==> src/rtl/jam_sequencer.sv <==
// Jam-operation sequencer: qualifies jam sensor activity, negotiates the
// hand-over with the normal-mode controller over jam_req/normal_ack, drives
// the jam unit (enable, start, rotate) and returns control once all roads
// have stayed clear, passing through an all-red drain interval.
module jam_sequencer #(
   parameter int DETECT_CYCLES  = 8,
   parameter int GREEN_CYCLES   = 16,
   parameter int CLEAR_CYCLES   = 8,
   parameter int ALL_RED_CYCLES = 4,
   parameter int CNT_W          = 8
) (
   input  logic             clk,
   input  logic             rst,
   input  logic             jam_enable,
   input  logic             jam_sensor_0,
   input  logic             jam_sensor_1,
   input  logic             jam_sensor_2,
   input  logic             jam_sensor_3,
   input  logic             normal_ack,
   output logic             jam_req,
   output logic             jam_op_en,
   output logic             jam_start,
   output logic             jam_rotation,
   output logic             jam_mode,
   output logic [CNT_W-1:0] rotation_count
);

   typedef enum logic [2:0] {
      S_NORMAL = 3'd0,
      S_REQ    = 3'd1,
      S_START  = 3'd2,
      S_SERVE  = 3'd3,
      S_DRAIN  = 3'd4
   } state_t;

   // Terminal values of the counters: each counter runs 0..LAST.
   localparam logic [CNT_W-1:0] DET_LAST = CNT_W'(DETECT_CYCLES - 1);
   localparam logic [CNT_W-1:0] GRN_LAST = CNT_W'(GREEN_CYCLES - 1);
   localparam logic [CNT_W-1:0] CLR_LAST = CNT_W'(CLEAR_CYCLES - 1);
   localparam logic [CNT_W-1:0] RED_LAST = CNT_W'(ALL_RED_CYCLES - 1);

   state_t           state;
   logic [CNT_W-1:0] detect_cnt;
   logic [CNT_W-1:0] green_cnt;
   logic [CNT_W-1:0] clear_cnt;
   logic [CNT_W-1:0] drain_cnt;
   logic             any_jam;
   logic             green_wrap;
   logic             serve_exit;

   // Saturating increment: the rotation counter sticks at all-ones.
   function automatic logic [CNT_W-1:0] sat_inc(input logic [CNT_W-1:0] v);
      return (&v) ? v : v + CNT_W'(1);
   endfunction

   // Sensor OR plus the green-period wrap and serve-exit decisions.
   always_comb begin
      any_jam    = jam_sensor_0 | jam_sensor_1 | jam_sensor_2 | jam_sensor_3;
      green_wrap = (green_cnt == GRN_LAST);
      // Exit has priority over a rotation landing on the same edge.
      serve_exit = !jam_enable || (!any_jam && (clear_cnt == CLR_LAST));
   end

   // Sequencer FSM with registered outputs and counters.
   always_ff @(posedge clk) begin
      if (rst) begin
         state          <= S_NORMAL;
         jam_req        <= 1'b0;
         jam_op_en      <= 1'b0;
         jam_start      <= 1'b0;
         jam_rotation   <= 1'b0;
         jam_mode       <= 1'b0;
         rotation_count <= '0;
         detect_cnt     <= '0;
         green_cnt      <= '0;
         clear_cnt      <= '0;
         drain_cnt      <= '0;
      end else begin
         jam_start    <= 1'b0;
         jam_rotation <= 1'b0;
         case (state)
            S_NORMAL: begin
               jam_req   <= 1'b0;
               jam_op_en <= 1'b0;
               jam_mode  <= 1'b0;
               if (any_jam && jam_enable) begin
                  if (detect_cnt == DET_LAST) begin
                     state      <= S_REQ;
                     jam_req    <= 1'b1;
                     detect_cnt <= '0;
                  end else begin
                     detect_cnt <= detect_cnt + CNT_W'(1);
                  end
               end else begin
                  detect_cnt <= '0;
               end
            end
            S_REQ: begin
               // Abort beats an acknowledge on the same edge.
               if (!jam_enable || !any_jam) begin
                  state      <= S_NORMAL;
                  jam_req    <= 1'b0;
                  detect_cnt <= '0;
               end else if (normal_ack) begin
                  state          <= S_START;
                  jam_op_en      <= 1'b1;
                  jam_start      <= 1'b1;
                  jam_mode       <= 1'b1;
                  green_cnt      <= '0;
                  clear_cnt      <= '0;
                  rotation_count <= '0;
               end
            end
            S_START: begin
               // The start cycle already counts toward the first green period.
               state <= S_SERVE;
               if (green_wrap) begin
                  green_cnt      <= '0;
                  jam_rotation   <= 1'b1;
                  rotation_count <= sat_inc(rotation_count);
               end else begin
                  green_cnt <= green_cnt + CNT_W'(1);
               end
            end
            S_SERVE: begin
               if (serve_exit) begin
                  state     <= S_DRAIN;
                  jam_op_en <= 1'b0;
                  jam_mode  <= 1'b0;
                  drain_cnt <= '0;
               end else begin
                  if (green_wrap) begin
                     green_cnt      <= '0;
                     jam_rotation   <= 1'b1;
                     rotation_count <= sat_inc(rotation_count);
                  end else begin
                     green_cnt <= green_cnt + CNT_W'(1);
                  end
                  clear_cnt <= any_jam ? '0 : clear_cnt + CNT_W'(1);
               end
            end
            S_DRAIN: begin
               // jam_req stays high so the normal controller remains parked.
               if (drain_cnt == RED_LAST) begin
                  state      <= S_NORMAL;
                  jam_req    <= 1'b0;
                  drain_cnt  <= '0;
                  detect_cnt <= '0;
               end else begin
                  drain_cnt <= drain_cnt + CNT_W'(1);
               end
            end
            default: begin
               state          <= S_NORMAL;
               jam_req        <= 1'b0;
               jam_op_en      <= 1'b0;
               jam_mode       <= 1'b0;
               rotation_count <= '0;
               detect_cnt     <= '0;
               green_cnt      <= '0;
               clear_cnt      <= '0;
               drain_cnt      <= '0;
            end
         endcase
      end
   end

endmodule
==> config.mk <==
export PLATFORM = asap7
export DESIGN_NAME = jam_sequencer
export DESIGN_NICKNAME = d
export VERILOG_FILES = /design/src/rtl/jam_sequencer.sv
export SDC_FILE = /design/constraint.sdc
export NUM_CORES = 1
export LEC_CHECK = 0
export ABC_AREA = 1
export BUFFER_PORTS_ARGS = -buffer_cell BUFx4_ASAP7_75t_R
export CELL_PAD_IN_SITES_DETAIL_PLACEMENT = 0
export CELL_PAD_IN_SITES_GLOBAL_PLACEMENT = 1
export CORE_ASPECT_RATIO = 0.8
export CORE_MARGIN = 2
export CORE_UTILIZATION = 45
export CORNER = TC
export DETAILED_ROUTE_END_ITERATION = 6
export GPL_ROUTABILITY_DRIVEN = 0
export HOLD_SLACK_MARGIN = 12.0
export PLACE_DENSITY = 0.78
export SETUP_SLACK_MARGIN = 2.0
export SLEW_MARGIN = 20
export SYNTH_ARGS = -nofsm -noshare
export SYNTH_HDL_FRONTEND = slang
export SYNTH_SLANG_ARGS = --single-unit
==> constraint.sdc <==
# times in ps, capacitances in fF
create_clock -name clk -period 843 [get_ports clk]
set_input_delay 168.6 -clock clk [delete_from_list [all_inputs] [get_ports clk]]
set_output_delay 168.6 -clock clk [all_outputs]
set_load 2 [all_outputs]
After elaboration in Yosys (flattened, before gate mapping). Index checks and enable logic that the tools add are counted.

Flip-flop bits (word level): 47. Logic and storage cells: 101. Bits of input ports: 8. Output and inout bits: 13.

Reduce and logical (&&, ||, !) cells: 20. Equal/unequal tests: 17. Bitwise logic cells: 9. Mux-type cells: 40. Add/sub/neg operators: 5.

Operators with widths (number): two-way mux 8 bit (15); one-hot mux 8 bit (4 select lines) (3); one-hot mux 8 bit (3 select lines) (2); adder 8 x 1 -> 8 bit (second input constant) (5); two-way mux 3 bit (6); equality test 8 x 3 -> 1 bit (second input constant) (2); inequality test 2 bit (second input constant) (8); one-hot mux 3 bit (5 select lines) (1); AND reduction 4 bit (3); two-way mux 1 bit (10); OR reduction 3 bit (3); equality test 8 x 2 -> 1 bit (second input constant) (1); equality test 8 x 4 -> 1 bit (second input constant) (1); AND reduction 8 bit (1); equality test 3 x 2 -> 1 bit (second input constant) (2); inverter 1 bit (6); OR reduction 2 bit (3); AND reduction 5 bit (1); one-hot mux 1 bit (4 select lines) (1); equality test 3 x 1 -> 1 bit (second input constant) (1); equality test 3 bit (second input constant) (1); logical NOT 3 bit (1); inequality test 3 bit (second input constant) (1); OR 1 bit (3); other kinds (7) (10).

Longest topological paths before layout. Gate-level depths: netlist of the first run.

Depth after elaboration: 8. Mapped depth: 9.

Least setup slack after synthesis of the first run. Ideal clock, no wire load.

Path kind: input port to flip-flop. Start: input port jam_enable. End: register clear_cnt[4]. Arrival time: 351.2 ps. Setup time: 20.8 ps. Data required time: 822.2 ps. Path slack: 471.0 ps. Stages on the path: 8. Cell sequence: INVx1 > AOI21x1 > NAND2x2 > AOI21x1 > OAI21x1 > NOR2x1 > OAI21x1 > AOI21x1.

Cells in the longest elaborated chain, start to end: 4. Elaborated cells on any way between the ends: 6.

Ends and longest elaborated chain: start: declaration (RTL line 14) `input logic jam_enable,`; logical NOT 1 bit (*) (RTL line 61, 100); logical OR 1 bit (on tied branches) (RTL line 61, 100); inequality test 2 bit (no line); AND reduction 4 bit (no line) (*); end signal: assignment (RTL line 139) `clear_cnt <= any_jam ? '0 : clear_cnt + CNT_W'(1);`; end: declaration (RTL line 45) `logic [CNT_W-1:0] clear_cnt;`.

Mark *: on every way between the ends. The rest lies on a longest branch, timed or not. A chain may end at the register's enable or synchronous reset.

Worst setup path in the final report of the first run. Same ends and word-level chain as after synthesis.

==> flow_metrics.env, run 1 <==
export IMPL_worst_slew_pin_slew_ps=237
export IMPL_required_ps=889
export IMPL_critPathMaxStageDelay_ps=82
export IMPL_ys_warn_count=1
export IMPL_setup_violations=0
export IMPL_slew_headroom_pct=25.8
export IMPL_leakagePower_nw=44.2
export IMPL_switching_power_uw=26.0
export IMPL_track_usage_pct=4.84
export IMPL_synth_top_cell_area_share_pct=31.3
export IMPL_p_int_uw=80.6
export IMPL_clock_latency_ps=59
export IMPL_fp_dieH_um=12.8
export IMPL_ios=21
export IMPL_seqPwrFrac_pct=61.8
export IMPL_status="complete, no violations"
export IMPL_worstHoldPathCells=1
export IMPL_gr_total_overflow=0
export IMPL_cts_buffer_depth=2
export IMPL_hold_path_class="flip-flop to flip-flop"
export IMPL_finalClockSkew_ps=3.89
export IMPL_drtIter0Drc=28
export IMPL_synth_area_top_cells="DFFHQNx1, AOI21x1, NOR2x1, OAI21x1, NAND2x1"
export IMPL_p_clk_share_pct=33.0
export IMPL_yosysSeqAreaShare_pct=31.3
export IMPL_post_cts_setup_buffers=0
export IMPL_num_rows=32
export IMPL_port_buffers=20
export IMPL_critPathKind="input port to flip-flop"
export IMPL_cp_start_kind="input port"
export IMPL_start_util_pct=46.3
export IMPL_nets=389
export IMPL_vias=2801
export IMPL_fin_crit_sh_pct=51.2
export IMPL_cp_common_cell="AOI21x1"
export IMPL_synth_top_flop_cell="DFFHQNx1"
export IMPL_routed_wl_um=720
export IMPL_synth_cell_area_sq_um=43.8
export IMPL_synth_common_cells="INVx1, DFFHQNx1, NOR2x1"
export IMPL_worstRegToRegCells=8
export IMPL_synth_cell_type_count=29
export IMPL_cts_clk_slew_worst_paths_ps=28
export IMPL_n_antenna_cell=0
export IMPL_syn2layout_area_growth_pct=8.45
export IMPL_coreArea_sq_um=94.7
export IMPL_place_hpwl_um=535
export IMPL_cts_tree="built"
export IMPL_postCtsHoldBufs=0
export IMPL_worstSetupEndpointType="flip-flop"
export IMPL_async_reset_ff_share_pct=0
export IMPL_hold_start="rotation_count[7]"
export IMPL_fin_crit_ps=432
export IMPL_holdPathEnd="rotation_count[7]"
export IMPL_regToRegEndpoint="clear_cnt[2]"
export IMPL_avgSynthCellArea_sq_um=0.121
export IMPL_wl_per_cell_um=1.61
export IMPL_peakVddDrop_mv=1.23
export IMPL_drive_gt1_share_pct=22.0
export IMPL_final_cells=446
export IMPL_synth_seq_cells=47
export IMPL_firstDrtPassIters=2
export IMPL_grt_setup_unrepaired="no"
export IMPL_syn_inst=362
export IMPL_cts_inserted_buffers=5
export IMPL_fin_hold_ws_ps=57.6
export IMPL_via_per_inst=6.28
export IMPL_grt_pass1_vias=2734
export IMPL_path_cells="BUFx4, INVx1, AOI21x1, NAND2x2, AOI21x1, OAI21x1, NOR2x1, OAI21x1, AOI21x1"
export IMPL_tns_ps=0
export IMPL_die_x_um=15.0
export IMPL_die_area_sq_um=193
export IMPL_cpMaxStageDelayCell="OAI21x1"
export IMPL_r2r_start="state[1]"
export IMPL_drc=0
export IMPL_cellPowerDensity_mw_per_mm2=2240
export IMPL_clockRootBuffer="BUFx4"
export IMPL_drv_cap=0
export IMPL_synth_fp_nets=370
export IMPL_clock_sinks=47
export IMPL_rrSetupSlack_ps=414
export IMPL_arrival_ps=478
export IMPL_final_max_slew_viol_count=0
export IMPL_switching_share_pct=24.4
export IMPL_dp_cells=438
export IMPL_grt_pass1_wl_mm=1.26
export IMPL_combPwrFrac_pct=5.2
export IMPL_postRouteAntennaNets=0
export IMPL_grt_max_degree=25
export IMPL_cts_resized=0
export IMPL_yosysMostFrequentCell="INVx1"
export IMPL_hold_viol=0
export IMPL_timing_fmax_ghz=2.32
export IMPL_worstPathMaxFanout=23
export IMPL_htreeDepth=2
export IMPL_synth_top_area_cell="DFFHQNx1"
## power groups by stage
stage	Combinational [mW]	Sequential, mW	Clock [mW]
finish	0.00551	0.0659	0.0352
global route	0.00579	0.0659	0.0382
CTS	0.00555	0.0659	0.0363
detailed placement	0.00554	0.0688	0
global placement	0.00550	0.0688	0
floorplan	0.00396	0.0688	0
## cells by family after synthesis
logic type	synth area share [%]
XOR/XNOR	2.20
flip-flops	31.3
buffers and inverters	8.12
AND/OR/NAND/NOR	34.2
AO/OA/AOI/OAI	24.2
## per-layer routing
layer,track usage (%),routed length [um],vias to the layer above
M1,-,-,1205
M2,12.2,339,1484
M3,8.47,323,91
M4,1.68,39,21
M5,1.24,17,0
M6,0,0,0
M7,0,0,-
## worst max-delay path by stage
stage / startpoint / end / slack, ps
floorplan: jam_enable / clear_cnt[4] / 471
global placement: jam_enable / clear_cnt[4] / 349
detailed placement: jam_enable / clear_cnt[4] / 343
CTS: jam_enable / clear_cnt[4] / 413
global route: state[1] / green_cnt[7] / 393
finish: jam_enable / clear_cnt[4] / 411
## layout make-up
| class | instances | area [sq um] |
|---|---|---|
| repair buffers | 20 | 2.04 |
| well taps | 64 | 1.87 |
| multi-input cells | 249 | 26.6 |
| flip-flops and latches | 47 | 13.7 |
| clock buffers | 6 | 0.583 |
| clock inverters | 2 | 0.146 |
| fillers | 509 | 47.2 |
| inverters | 58 | 2.62 |
## registers in the layout (all words and copies together) (netlist names)
| register | cells |
|---|---|
| clear_cnt | 8 |
| detect_cnt | 8 |
| drain_cnt | 8 |
| green_cnt | 8 |
| rotation_count | 8 |
| state | 3 |
| jam_mode | 1 |
| jam_req | 1 |
| jam_rotation | 1 |
| jam_start | 1 |
## worst max-delay path, delay by kind of cell
| kind | cells | cell delay [ps] |
|---|---|---|
| buffers and inverters | 2 | 32 |
| AO/OA/AOI/OAI | 5 | 178 |
| AND/OR/NAND/NOR | 2 | 93 |
## cell usage in the layout (no fill, tap or decap), types with 9 or more instances in the layout
cell type	n
NOR2x1	40
AND2x2	17
OAI21x1	28
BUFx4	25
OA21x2	12
INVx1	53
AO21x1	19
AOI21x1	35
NAND3x1	10
NAND2x1	34
DFFHQNx1	47
OR3x1	9
## per-stage QoR
step / worst slack (ps) / util, % / power [mW] / instance area (sq um)
final: 411 / 50.2 / 0.107 / 47.5
after global routing: 393 / 50.2 / 0.110 / 47.5
after CTS: 413 / 50.2 / 0.108 / 47.5
after detailed placement: 343 / 49.4 / 0.0744 / 46.8
after global placement: 349 / 49.4 / 0.0743 / 46.8
after floorplan: 471 / - / 0.0728 / 43.8
(Power assumes the default switching activity.)
==> run 2: changes to the inputs <==
==> constraint.sdc (replaced) <==
# times in ps, capacitances in fF
create_clock -name clk -period 430 [get_ports clk]
set_input_delay 86 -clock clk [delete_from_list [all_inputs] [get_ports clk]]
set_output_delay 86 -clock clk [all_outputs]
set_load 2 [all_outputs]
==> run 2 against run 1 <==
Net effect:
- worst hold slack better by 1.0 ps
- global-route usage shrank 0.087 points
- largest cell class unchanged
- die area did not move
- worst setup slack got worse by 310 ps
- clock power increased by 110%
- clock skew fell by 0.65 ps
- count of clock-buffer cells in the layout rose by 2
- routed wire length is 0.83% lower
- total power increased by 100%
==> flow_metrics.env, run 2 (synthesis gave the netlist of run 1 again) <==
export IMPL_status="complete, no violations"
export IMPL_grt_max_degree=25
export IMPL_routed_wl_um=714
export IMPL_leakagePower_nw=45.0
export IMPL_place_hpwl_um=543
export IMPL_final_common_cell="INVx1"
export IMPL_n_fill_cell=507
export IMPL_syn2layout_area_growth_pct=9.45
export IMPL_worstRegToRegCells=9
export IMPL_p_clk_share_pct=34.4
export IMPL_fin_crit_sh_pct=77.2
export IMPL_clock_sinks=47
export IMPL_post_cts_setup_buffers=0
export IMPL_worst_slew_pin_slew_ps=118
export IMPL_postCtsHoldBufs=0
export IMPL_utilization_pct=50.6
export IMPL_final_cells=450
export IMPL_grt_setup_unrepaired="no"
export IMPL_ios=21
export IMPL_via_per_inst=6.30
export IMPL_num_rows=32
export IMPL_tns_ps=0
export IMPL_drv_cap=0
export IMPL_clockRootBuffer="BUFx4"
export IMPL_combPwrFrac_pct=5.1
export IMPL_m3_length_um=315
export IMPL_htreeDepth=2
export IMPL_hold_path_class="flip-flop to flip-flop"
export IMPL_worstSetupEndpointType="flip-flop"
export IMPL_drc=0
export IMPL_coreArea_sq_um=94.7
export IMPL_timing_fmax_ghz=3.01
export IMPL_clock_latency_ps=58
export IMPL_wl_m4_um=36
export IMPL_worstHoldPathCells=1
export IMPL_wl_per_cell_um=1.59
export IMPL_cts_inserted_buffers=5
export IMPL_final_max_slew_viol_count=0
export IMPL_drive_gt1_share_pct=22.8
export IMPL_cellPowerDensity_mw_per_mm2=4450
export IMPL_switching_power_uw=48.8
export IMPL_seqPwrFrac_pct=60.5
export IMPL_gr_total_overflow=0
export IMPL_rrSetupSlack_ps=98
export IMPL_cp_start_kind="flip-flop"
export IMPL_required_ps=477
export IMPL_fin_hold_ws_ps=58.6
export IMPL_m2Wirelength_um=348
export IMPL_p_int_uw=165
export IMPL_hold_viol=0
export IMPL_track_usage_pct=4.75
export IMPL_die_x_um=15.0
export IMPL_n_antenna_cell=0
export IMPL_slew_headroom_pct=63.2
export IMPL_grt_pass1_vias=2677
export IMPL_cts_buffer_depth=2
export IMPL_arrival_ps=379
export IMPL_fin_crit_ps=332
export IMPL_final_cell_mix="INVx1, DFFHQNx1, NOR2x1"
export IMPL_peakVddDrop_mv=2.28
export IMPL_grt_pass1_wl_mm=1.23
export IMPL_power_uw=214
export IMPL_drtIter0Drc=30
export IMPL_die_area_sq_um=193
export IMPL_cts_tree="built"
export IMPL_cts_resized=0
export IMPL_cts_clk_slew_worst_paths_ps=27
export IMPL_fp_dieH_um=12.8
export IMPL_firstDrtPassIters=3
export IMPL_setup_violations=0
export IMPL_switching_share_pct=22.9
export IMPL_postRouteAntennaNets=0
export IMPL_start_util_pct=46.3
export IMPL_port_buffers=20
export IMPL_worstPathMaxFanout=12
export IMPL_finalClockSkew_ps=3.24
export IMPL_vias=2834
export IMPL_dp_cells=442
export IMPL_critPathKind="flip-flop to flip-flop"
export IMPL_nets=393
==> run 2: metal layers <==
metal	up-vias	global-route usage, %	part of all wire, %
M1	1213	-	-
M2	1525	11.8	49
M3	77	8.48	44
M4	19	1.70	5.0
M5	0	1.11	2.0
M6	0	0	0
M7	-	0	0
==> run 2: final cells by class <==
cell class / count / area (sq um) / area share, %
clock buffer: 8 / 0.816 / 1.70
inverter: 58 / 2.62 / 5.47
multi-input combinational: 249 / 26.6 / 55.4
sequential: 47 / 13.7 / 28.6
tap: 64 / 1.87 / 3.89
timing repair buffer: 24 / 2.39 / 4.98
==> run 2: final timing paths <==
check                     from                end
min reg2reg  rotation_count[7]  rotation_count[7]
max reg2reg           state[1]       clear_cnt[0]
max                   state[1]       clear_cnt[0]
min          rotation_count[7]  rotation_count[7]
==> run 2: power by group through the flow <==
| stage | registers, mW | logic (mW) | clock network (mW) |
|---|---|---|---|
| 6_report | 0.129 | 0.0109 | 0.0734 |
| 5_1_grt | 0.129 | 0.0114 | 0.0800 |
| 4_1_cts | 0.129 | 0.0110 | 0.0757 |
| 3_5_place_dp | 0.135 | 0.0110 | 0 |
| 3_3_place_gp | 0.135 | 0.0110 | 0 |
| 2_1_floorplan | 0.135 | 0.00773 | 0 |
==> run 2: metrics by stage <==
stage	setup WS, ps	area [sq um]
after CTS	98.1	48.0
after floorplan	141	43.8
final	98.0	48.0
after global routing	83.1	48.0
after global placement	75.5	47.2
after detailed placement	70.8	47.2
==> run 2: worst max-delay path: stages (launching register included) <==
cell,delay (ps)
DFFHQNx1,82
INVx3,20
NAND2x2,11
NOR2x1,22
INVx1,16
OAI21x1,57
BUFx3,48
NOR2x1,23
AND2x2,28
NOR2x1,10
==> run 3: changes to the inputs <==
--- a/config.mk
+++ b/config.mk
@@ -5,18 +5,18 @@
 export SDC_FILE = /design/constraint.sdc
 export NUM_CORES = 1
 export LEC_CHECK = 0
-export ABC_AREA = 1
+export ABC_AREA = 0
 export BUFFER_PORTS_ARGS = -buffer_cell BUFx4_ASAP7_75t_R
 export CELL_PAD_IN_SITES_DETAIL_PLACEMENT = 0
 export CELL_PAD_IN_SITES_GLOBAL_PLACEMENT = 1
 export CORE_ASPECT_RATIO = 0.8
 export CORE_MARGIN = 2
-export CORE_UTILIZATION = 45
+export CORE_UTILIZATION = 44
 export CORNER = TC
 export DETAILED_ROUTE_END_ITERATION = 6
 export GPL_ROUTABILITY_DRIVEN = 0
 export HOLD_SLACK_MARGIN = 12.0
-export PLACE_DENSITY = 0.78
+export PLACE_DENSITY = 0.79
 export SETUP_SLACK_MARGIN = 2.0
 export SLEW_MARGIN = 20
 export SYNTH_ARGS = -nofsm -noshare
==> constraint.sdc (replaced) <==
# times in ps, capacitances in fF
create_clock -name clk -period 290 [get_ports clk]
set_input_delay 58 -clock clk [delete_from_list [all_inputs] [get_ports clk]]
set_output_delay 58 -clock clk [all_outputs]
set_load 2 [all_outputs]
==> run 3 against run 2 <==
Net effect:
- sequential share of layout area decreased by 1.7 points
- combinational power increased by 46%
- area after synthesis shrank 0.47%
- non-clock buffer count rose by 40
- cell area increased by 6.5%
- flip-flop and latch count is the same
- first-iteration DRC count rose to 3.0 times the previous value
- register-to-register slack got worse by 83 ps
- critical path depth decreased by 4
- utilization up 2.8 points
- sequential power increased by 49%
- fmax increased by 21%
- critical path type unchanged
- largest cell class unchanged
==> flow_metrics.env, run 3 <==
export IMPL_cp_start_kind="flip-flop"
export IMPL_yosysMostFrequentCell="DFFHQNx1"
export IMPL_yosysSeqAreaShare_pct=31.4
export IMPL_avgSynthCellArea_sq_um=0.124
export IMPL_clock_sinks=47
export IMPL_final_common_cell="DFFHQNx1"
export IMPL_place_area_sq_um=49.9
export IMPL_synth_cell_type_count=33
export IMPL_n_fill_cell=528
export IMPL_cts_clk_slew_worst_paths_ps=29
export IMPL_clockRootBuffer="BUFx4"
export IMPL_drv_cap=0
export IMPL_hold_viol=0
export IMPL_worstPathMaxFanout=7
export IMPL_hold_path_class="input port to flip-flop"
export IMPL_worstSetupEndpointType="flip-flop"
export IMPL_peakVddDrop_mv=3.84
export IMPL_critPathKind="flip-flop to flip-flop"
export IMPL_synth_fp_nets=360
export IMPL_synth_top_flop_cell="DFFHQNx1"
export IMPL_track_usage_pct=5.51
export IMPL_start_util_pct=45.6
export IMPL_setup_violations=0
export IMPL_routed_wl_um=879
export IMPL_m4_usage_pct=1.56
export IMPL_async_reset_ff_share_pct=0
export IMPL_cts_resized=0
export IMPL_fin_hold_ws_ps=25.0
export IMPL_synth_seq_cells=47
export IMPL_synth_common_cells="DFFHQNx1, INVx1, NOR2x1"
export IMPL_finalClockSkew_ps=4.90
export IMPL_worst_slew_pin_slew_ps=83.6
export IMPL_power_uw=350
export IMPL_cellPowerDensity_mw_per_mm2=6860
export IMPL_htreeDepth=2
export IMPL_clock_latency_ps=60
export IMPL_drc=0
export IMPL_required_ps=348
export IMPL_grt_pass1_vias=3010
export IMPL_cts_inserted_buffers=5
export IMPL_syn2layout_area_growth_pct=17.1
export IMPL_coreArea_sq_um=95.6
export IMPL_drive_gt1_share_pct=32.2
export IMPL_fin_crit_ps=275
export IMPL_postCtsHoldBufs=0
export IMPL_die_area_sq_um=195
export IMPL_gr_total_overflow=0
export IMPL_worstHoldPathCells=2
export IMPL_grt_setup_unrepaired="no"
export IMPL_arrival_ps=332
export IMPL_n_antenna_cell=0
export IMPL_via_per_inst=7.19
export IMPL_num_rows=32
export IMPL_syn_inst=352
export IMPL_final_cell_mix="DFFHQNx1, INVx1, BUFx3"
export IMPL_fp_dieH_um=12.9
export IMPL_final_max_slew_viol_count=0
export IMPL_timing_fmax_ghz=3.64
export IMPL_worstRegToRegCells=5
export IMPL_synth_top_area_cell="DFFHQNx1"
export IMPL_grt_max_degree=16
export IMPL_cts_tree="built"
export IMPL_post_cts_setup_buffers=0
export IMPL_layout_setup_ws_ps=15.4
export IMPL_ys_warn_count=1
export IMPL_grt_busiest_layer="M2"
export IMPL_grtUsagem3_pct=9.93
export IMPL_postRouteAntennaNets=0
export IMPL_ios=21
export IMPL_drtIter0Drc=89
export IMPL_wl_per_cell_um=1.88
export IMPL_fin_area_sq_um=51.1
export IMPL_firstDrtPassIters=4
export IMPL_synth_cell_area_sq_um=43.6
export IMPL_status="complete, no violations"
export IMPL_slew_headroom_pct=73.9
export IMPL_synth_top_cell_area_share_pct=31.4
export IMPL_leakagePower_nw=52.8
export IMPL_cts_buffer_depth=2
export IMPL_die_x_um=15.1
export IMPL_pre_cts_slack_ps=-29.1
export IMPL_place_hpwl_um=681
export IMPL_nets=411
export IMPL_grt_pass1_wl_mm=1.42
export IMPL_tns_ps=0
export IMPL_use_m2_pct=14.1
export IMPL_vias=3364
export IMPL_synth_area_top_cells="DFFHQNx1, AO31x2, INVx1, NOR2x1, OR4x1"
export IMPL_port_buffers=20
export IMPL_fin_crit_sh_pct=94.7
[run 3: changes by cell type after synthesis, sizes merged, moves of 12 or more]
| cell | delta |
|---|---|
| INV | -13 |
| AOI21 | -25 |
| NOR2 | -24 |
| OAI21 | -15 |
| OR4 | +15 |
| BUF | +12 |
| NAND2 | -21 |
[run 3: path summary, 6_finish.rpt]
check / slack, ps / to / from
hold reg to reg: 57 / rotation_count[7] / rotation_count[7]
hold / removal: 25 / jam_start / normal_ack
setup / recovery: 15 / rotation_count[0] / green_cnt[7]
setup reg to reg: 15 / rotation_count[0] / green_cnt[7]
[run 3: logic make-up (layout without fill, tap and decap cells)]
family / Yosys count / after routing / share of synthesized area [%]
XOR/XNOR: 3 / 3 / 1.10
AND/OR/NAND/NOR: 155 / 155 / 33.8
buffers and inverters: 65 / 117 / 8.29
flip-flops: 47 / 47 / 31.4
AO/OA/AOI/OAI: 82 / 82 / 25.4
[run 3: report_power, final]
group	internal [mW]	total (mW)	switching, mW
Clock	0.0741	0.142	0.0676
Combinational	0.00708	0.0159	0.00881
Sequential	0.191	0.192	0.00146
[run 3: worst max-delay path, stage by stage, from the launching register on]
cell	delay, ps
DFFHQNx1	63
AND4x1	35
AND4x1	59
AOI21x1	37
OR4x1	43
OA211x2	36
[run 3: cell type report]
class                   instances  area, sq um  area share (%)
well taps                      64         1.87            3.65
clock buffers                   7         1.06            2.08
multi-input cells             240         26.3            51.5
flip-flops and latches         47         13.7            26.8
repair buffers                 64         6.07            11.9
inverters                      45         1.97            3.85
clock inverters                 1        0.102           0.200
[run 3: through the flow]
step / cells / utilization [%]
4_1_cts: 468 / 53.4
2_1_floorplan: 352 / -
6_report: 468 / 53.4
3_5_place_dp: 460 / 52.2
3_3_place_gp: 460 / 52.2
5_1_grt: 468 / 53.4
[run 3: routing by layer]
metal / vias to the layer above / wire length, um
M4: 18 / 68
M7: - / 0
M3: 155 / 390
M2: 1829 / 407
M6: 0 / 0
M1: 1362 / -
M5: 0 / 12
